$ cat config.mk
export PLATFORM = asap7
export DESIGN_NAME = ifetch_unit
export DESIGN_NICKNAME = d
export VERILOG_FILES = /design/src/rtl/ifetch_unit.sv
export SDC_FILE = /design/constraint.sdc
export NUM_CORES = 1
export LEC_CHECK = 0
export BUFFER_PORTS_ARGS = -buffer_cell BUFx2_ASAP7_75t_R
export CAP_MARGIN = 20
export CORE_MARGIN = 1
export CORE_UTILIZATION = 60
export CORNER = BC
export CTS_CLUSTER_SIZE = 14
export DETAILED_ROUTE_END_ITERATION = 6
export GPL_TIMING_DRIVEN = 0
export PLACE_DENSITY = 0.87
export SLEW_MARGIN = 20
export SYNTH_ARGS = -nofsm -noshare
export SYNTH_HDL_FRONTEND = slang
export SYNTH_SLANG_ARGS = --single-unit
export TNS_END_PERCENT = 50
$ cat constraint.sdc
# times in ps, capacitances in fF
create_clock -name clk -period 530 [get_ports clk]
set_input_delay 106 -clock clk [delete_from_list [all_inputs] [get_ports clk]]
set_output_delay 106 -clock clk [all_outputs]
set_load 1 [all_outputs]
$ cat src/rtl/ifetch_unit.sv
// Instruction fetch unit: PC generation, instruction-memory request issue,
// in-order instruction FIFO and branch redirect/flush of younger fetches.
module ifetch_unit #(
    parameter logic [31:0] RESET_PC = 32'h0000_0000,
    parameter int          DEPTH    = 4
) (
    input  logic        clk,
    input  logic        rst,
    output logic        imem_req_valid,
    input  logic        imem_req_ready,
    output logic [31:0] imem_req_addr,
    input  logic        imem_rsp_valid,
    input  logic [31:0] imem_rsp_data,
    output logic        inst_valid,
    input  logic        inst_ready,
    output logic [31:0] instruction,
    output logic [31:0] inst_pc,
    input  logic        PC_src,
    input  logic [31:0] branch_target
);
    localparam int          AW      = $clog2(DEPTH);
    localparam int          CW      = AW + 1;
    localparam logic [31:0] NOP     = 32'h0000_0013;
    localparam logic [CW:0] DEPTH_W = (CW + 1)'(DEPTH);

    logic [31:0]   fetch_pc;
    logic [31:0]   rsp_pc;
    logic [31:0]   fifo_word [DEPTH];
    logic [31:0]   fifo_pc   [DEPTH];
    logic [AW-1:0] rd_ptr;
    logic [AW-1:0] wr_ptr;
    logic [CW-1:0] occ;
    logic [CW-1:0] outst;
    logic [CW-1:0] drop;

    logic          pop;
    logic          flush;
    logic          req_fire;
    logic          rsp_ok;
    logic          push;
    logic [CW:0]   inflight;
    logic [31:0]   target_aligned;

    // Outstanding requests plus buffered words never exceed DEPTH, so every
    // response has a guaranteed FIFO slot and no word can be lost.
    always_comb begin
        inflight       = {1'b0, outst} + {1'b0, occ};
        target_aligned = branch_target & ~32'h0000_0003;
        inst_valid     = (occ != '0);
        pop            = inst_valid && inst_ready;
        flush          = pop && PC_src;
        imem_req_valid = !rst && !flush && (inflight < DEPTH_W);
        imem_req_addr  = fetch_pc;
        req_fire       = imem_req_valid && imem_req_ready;
        rsp_ok         = imem_rsp_valid && (outst != '0);
        push           = rsp_ok && (drop == '0) && !flush;
        instruction    = inst_valid ? fifo_word[rd_ptr] : NOP;
        inst_pc        = inst_valid ? fifo_pc[rd_ptr] : 32'h0;
    end

    // rsp_pc tracks the PC of the next kept response; dropped responses
    // belong to the old stream and never advance it.
    always_ff @(posedge clk or posedge rst) begin
        if (rst) begin
            fetch_pc <= RESET_PC;
            rsp_pc   <= RESET_PC;
            rd_ptr   <= '0;
            wr_ptr   <= '0;
            occ      <= '0;
            outst    <= '0;
            drop     <= '0;
        end else begin
            outst <= outst + CW'(req_fire) - CW'(rsp_ok);
            if (flush) begin
                fetch_pc <= target_aligned;
                rsp_pc   <= target_aligned;
                rd_ptr   <= '0;
                wr_ptr   <= '0;
                occ      <= '0;
                drop     <= outst - CW'(rsp_ok);
            end else begin
                if (req_fire) begin
                    fetch_pc <= fetch_pc + 32'd4;
                end
                if (rsp_ok && (drop != '0)) begin
                    drop <= drop - CW'(1);
                end
                if (push) begin
                    wr_ptr <= wr_ptr + AW'(1);
                    rsp_pc <= rsp_pc + 32'd4;
                end
                if (pop) begin
                    rd_ptr <= rd_ptr + AW'(1);
                end
                occ <= occ + CW'(push) - CW'(pop);
            end
        end
    end

    always_ff @(posedge clk) begin
        if (push) begin
            fifo_word[wr_ptr] <= imem_rsp_data;
            fifo_pc[wr_ptr]   <= rsp_pc;
        end
    end
endmodule

# Word-level counts from Yosys, hierarchy flattened
# Memories as Yosys holds them, arrays and structs flattened.
# Cells that the tools add are included.
[op_classes]
n_addsub = 11
order_cmp = 1
n_mux = 15
reduce_logical = 19
[op_table]
columns = ["operator", "count"]
rows = [
  ["$mux 32", 6],
  ["$add 32x3->32 const B", 2],
  ["$logic_and 1x1->1", 9],
  ["$mux 3", 3],
  ["$reduce_bool 3->1", 3],
  ["$sub 3x1->3", 3],
  ["$mux 2", 4],
  ["$reduce_bool 2->1", 4],
  ["$add 3x1->3", 2],
  ["$add 2x1->2 const B", 2],
  ["$add 3x3->4", 1],
  ["$lt 4x3->1 const B", 1],
  ["$logic_not 3->1", 1],
  ["$sub 3x1->3 const B", 1],
  ["$logic_not 1->1", 2],
  ["$mux 1", 2],
]
[totals]
regBits = 77
ram_bits = 256
output_inout_bits = 98
elab_cells = 55
memories = 2
[memory_table]
columns = ["name", "words", "width", "read_ports", "rd_ports_with_merged_regs", "wr", "line_no", "rtl"]
rows = [
  ["fifo_pc", 4, 32, 1, 0, 1, "29", "logic [31:0] fifo_pc [DEPTH];"],
  ["fifo_word", 4, 32, 1, 0, 1, "28", "logic [31:0] fifo_word [DEPTH];"],
]

# Depth between registers and ports, before layout
[depth]
depth_word = 9
depth_mapped = 12
ltp_nobuf = 9

# Worst setup path after synthesis
# OpenSTA, ideal clock, no wires.
[synth_path]
path_type = "in2reg"
startpoint = "input port rst"
endpoint = "register outst[2]"
setup_ps = 14.7
t_arrival_ps = 431.4
required_ps = 515.3
slack_ps = 83.9
path_stages = 7
n_path_buf = 1
cell_sequence = "INVx1 AND3x1 NAND2x1 BUFx2 AND2x2 FAx1 MAJx2"
[synth_between]
elab_chain_cells = 6
[synth_rtl]
columns = ["element", "line_no", "rtl"]
rows = [
  ["start, declared", "8", "input logic rst,"],
  ["$logic_not 1->1 (no source line)", "n/a", ""],
  ["$logic_and 1x1->1 (2 in series)", "52", "imem_req_valid = !rst && !flush && (inflight < DEPTH_W);"],
  ["$logic_and 1x1->1", "54", "req_fire = imem_req_valid && imem_req_ready;"],
  ["$add 3x1->3", "73", "outst <= outst + CW'(req_fire) - CW'(rsp_ok);"],
  ["$sub 3x1->3", "73", ""],
  ["end signal, assigned", "73", ""],
  ["end, declared", "33", "logic [CW-1:0] outst;"],
]
# Every way passes these cells.
# A chain may end at the register's enable or synchronous reset.

# Final worst setup path
[layout_path]
startpoint = "register occ[0]"
endpoint = "output port inst_pc[10]"
[layout_between]
elab_chain_cells = 2
[layout_rtl]
columns = ["element", "line_no", "rtl"]
rows = [
  ["start, declared", "32", "logic [CW-1:0] occ;"],
  ["start signal, assigned", "95", "occ <= occ + CW'(push) - CW'(pop);"],
  ["$reduce_bool 3->1", "49", "inst_valid = (occ != '0);"],
  ["$mux 32", "58", "inst_pc = inst_valid ? fifo_pc[rd_ptr] : 32'h0;"],
  ["end, declared", "17", "output logic [31:0] inst_pc,"],
]
# Every way passes these cells.

==> results <==
- The run finished with clean final reports.
- The post-CTS resize count is 0.
- TritonCTS built the clock tree.
- The insertion delay of the later-clocked pin in the worst-skew pair is 75 ps.
- The height of the die is 21.84 microns.
- For this run, the number of Yosys warnings is 1.
- The summed negative setup slack over all endpoints is 0 ps.
- The TritonCTS buffer count is 37.
- Detailed routing inserted a total of ~17000 vias.
- Power spread over the standard cell area amounts to 19890 nW/um^2.
- After detailed routing, the average wire length per cell comes to 2.286 microns.
- The combined global-route utilization of all metal layers is 0.1281.
- Of the available clock period, the critical path in the final layout requires 0.7244.
- The total core area is 389.5 sq um.
- For the pin with the worst max-slew slack, the measured transition is around 100 ps.
- The final routed wirelength across all metal layers is 5123 microns.
- The largest net degree at the start of global routing is 28.
- The number of nets in the layout is 2138.
- Static timing analysis puts the maximum clock frequency at 2.605 GHz.
- STA puts the critical path data required time at 424 ps.
- The cell that appears most often on the critical path is BUFx2.
- Power comes to around 5.3 mW.
- The total overflow left after global routing is 0.
- The sort of element at the end of the critical path is a primary output.
- The worst setup path is launched from a flip-flop.
- The final worst clock skew is 5.634 ps.
- The via count of the first global-routing pass was 15760.
- The share of the yosys chip area belonging to registers is 0.4236.
- The signal on the critical path passes through AND3x1 > BUFx3 > INVx1 > BUFx2 > OA21x2 > BUFx2.
- The worst-case IR drop observed on VDD is between 5000 and 6000 uV.
- The count of buffers added on input and output ports is between 150 and 200.
- Using the TritonRoute via totals, the vias-per-cell ratio works out to 7.547.
- Buffers inserted to repair hold after CTS numbered 0.
- The first detailed-routing pass ran for 6 iterations.
- In this run the cell area of the synthesized design comes to around 240 sq um.
- For this run, the share of the core covered by cells in the final layout is 0.6812.
- The die width is 21.84 microns.
- For this block, wires on M2 add up to 1711 microns.
- The number of pins exceeding their max-slew limit in the final report was 0.
- In this run the worst hold path is classified as reg2reg.
- The post-CTS setup buffer count is 0.
- The clock slew seen by the registers of the worst setup and hold paths is 13 ps.
- Detailed placement ended at an HPWL of 3773 microns.
- The critical setup path kind is reg2out.
- In the layout the commonest cells are 305 x BUFx2, 248 x DFFHQNx1, 224 x AND2x2.
- The worst relative slew slack is 0.6782.
- The first global-routing pass estimated between 7000 and 8000 microns of wire.
- Among all flip-flop cells after synthesis, the most frequent one is DFFHQNx1.
- The effective utilization at floorplan is 0.6060.
- The average cell area after synthesis is 0.1320 sq um.
- The count of distinct cell types in the synthesized netlist is 41.
- The detailed router's first-iteration violation count is 261.
- The worst endpoint data arrival time is 278 ps.
- Along the worst path, the maximum fanout reaches 10.
- In this run the static leakage power is 163.7 nW.
- Setup repair after global routing left no endpoint under its margin.
- The number of routed nets with antenna violations is 0.
- In this design, the stage delay of the slowest critical-path cell is 57 ps.
- The routability congestion estimate from global placement is 0.5855.
- Synthesis inferred 321 register bits.
- The M3 routed wirelength is between 2000 and 3000 microns.
- The time the worst path needs with I/O delays and setup is 383.9 ps.
- The largest individual stage delay along the critical path comes from the cell DFFASRHQNx1.
- The leading cell type in the layout, fill and taps excluded is BUFx2.
- The maximum level of the CTS H-tree is 2.
- The area added between synthesis and finish is 12.41%.
- In the routed design, unresolved DRC markers number 0.
- Clock tree synthesis found a total of 321 sinks.
- The full die area is 476.8 sq um.
- The number of max-capacitance violations reported is 0.
- The repair_antennas step left the layout with diodes totalling 0.
- Synthesis produced ~1800 cells.
- After floorplanning, the core was divided into 73 placement rows.
- In the detailed route, the total length drawn on M4 is 660 microns.
- The maximum number of buffers from clock root to sink is 3.
- 168 I/O pins were placed.
- The count of final hold-check violations is 0.
- The cell chosen for the clock root is BUFx4.
- The ratio of cells with drive above 1 in the final layout is 0.4348.
- The proportion of register bits with asynchronous set or reset after synthesis is 0.2274.
- Setup violations remaining at the end of the flow were counted as 0.
stage by stage:
| step | worst slack (ps) | instance area (sq um) | hold slack, ps | cells |
|---|---|---|---|---|
| after global placement | 9.858 | 255.3 | 36.16 | 2171 |
| after floorplan | 83.89 | 239.3 | 35.45 | 1864 |
| after global routing | 135.6 | 265.4 | 37.54 | 2241 |
| final | 146.1 | 265.4 | 36.65 | 2241 |
| after detailed placement | 152.2 | 256.0 | 36.52 | 2173 |
| after CTS | 144.9 | 265.4 | 36.84 | 2241 |
cell families (layout without fill, tap and decap cells):
| group | count (synthesis) | after routing | share of synthesized area |
|---|---|---|---|
| adders and majority gates | 3 | 3 | 0.002285 |
| other | 2 | 77 | 0.0003706 |
| AOI/OAI and AO/OA | 527 | 527 | 0.2417 |
| xor gates and xnor gates | 47 | 47 | 0.03199 |
| and+or+nand+nor | 564 | 564 | 0.2159 |
| DFF | 321 | 321 | 0.4236 |
| buffers and inverters | 325 | 556 | 0.08412 |
where the power goes:
group	switching (mW)	internal, mW
logic	1.20	1.43
registers	0.278	1.62
clock network	0.331	0.418
total	1.81	3.47
area by class of cell:
class / instances / area, sq um
Buffer: 159 / 12.60
Clock buffer: 61 / 8.923
Clock inverter: 7 / 0.4374
Fill cell: 1908 / 124.2
Inverter: 166 / 7.275
Multi-Input combinational cell: 1141 / 116.1
Sequential cell: 321 / 99.99
Tap cell: 146 / 4.257
Tie cell: 77 / 3.368
Timing Repair Buffer: 163 / 12.38
registers in the layout, summed over array words and instances, names as in the netlist:
register	flops
drop	3
occ	3
fifo_pc	120
rd_ptr	2
outst	3
fifo_word	128
imem_req_addr	30
rsp_pc	30
wr_ptr	2
cells in the mapped netlist (all sizes together) (5+ instances only):
library cell	count	area share
OR3	33	0.012
BUF	159	0.053
DFFASRHQN	73	0.12
XNOR2	24	0.016
AOI21	124	0.061
OR5	10	0.0049
INV	166	0.031
AND4	8	0.0035
OR2	11	0.0041
OR4	33	0.014
NOR2	46	0.017
AO31	5	0.0049
AND2	224	0.083
XOR2	23	0.016
AND3	21	0.0078
AO21	145	0.054
OAI21	12	0.0059
DFFHQN	248	0.31
NOR3	5	0.0034
OA21	97	0.042
NAND2	165	0.061
AND5	6	0.0030
OA211	132	0.065
critical path, delay by kind of cell, from the launching register on:
kind | cells | cell delay [ps]
DFF | 1 | 57
AOI/OAI and AO/OA | 1 | 19
and+or+nand+nor | 1 | 23
buffers and inverters | 4 | 100
worst paths after layout:
kind	start	endpoint	slack (ps)	depth (start not counted)
worst max-delay path	occ[0]	inst_pc[10]	146	6
worst min-delay path	fifo_pc[0][18]	fifo_pc[0][18]	37	1
worst max register to register	outst[2]	occ[2]	207	11
worst min register to register	fifo_pc[0][18]	fifo_pc[0][18]	37	1
max in group asynchronous	rst	rsp_pc[22]	394	4
min in group asynchronous	rst	imem_req_addr[4]	49	2
routing by layer:
| metal | vias to the layer above | share of wire | global-route usage |
|---|---|---|---|
| M1 | 6411 | - | - |
| M2 | 9079 | 0.33 | 0.2831 |
| M3 | 1283 | 0.51 | 0.2778 |
| M4 | 139 | 0.13 | 0.03670 |
| M5 | 0 | 0.024 | 0.02357 |
| M6 | 0 | 0 | 0 |
| M7 | - | 0 | 0 |
(Power assumes the default switching activity.)
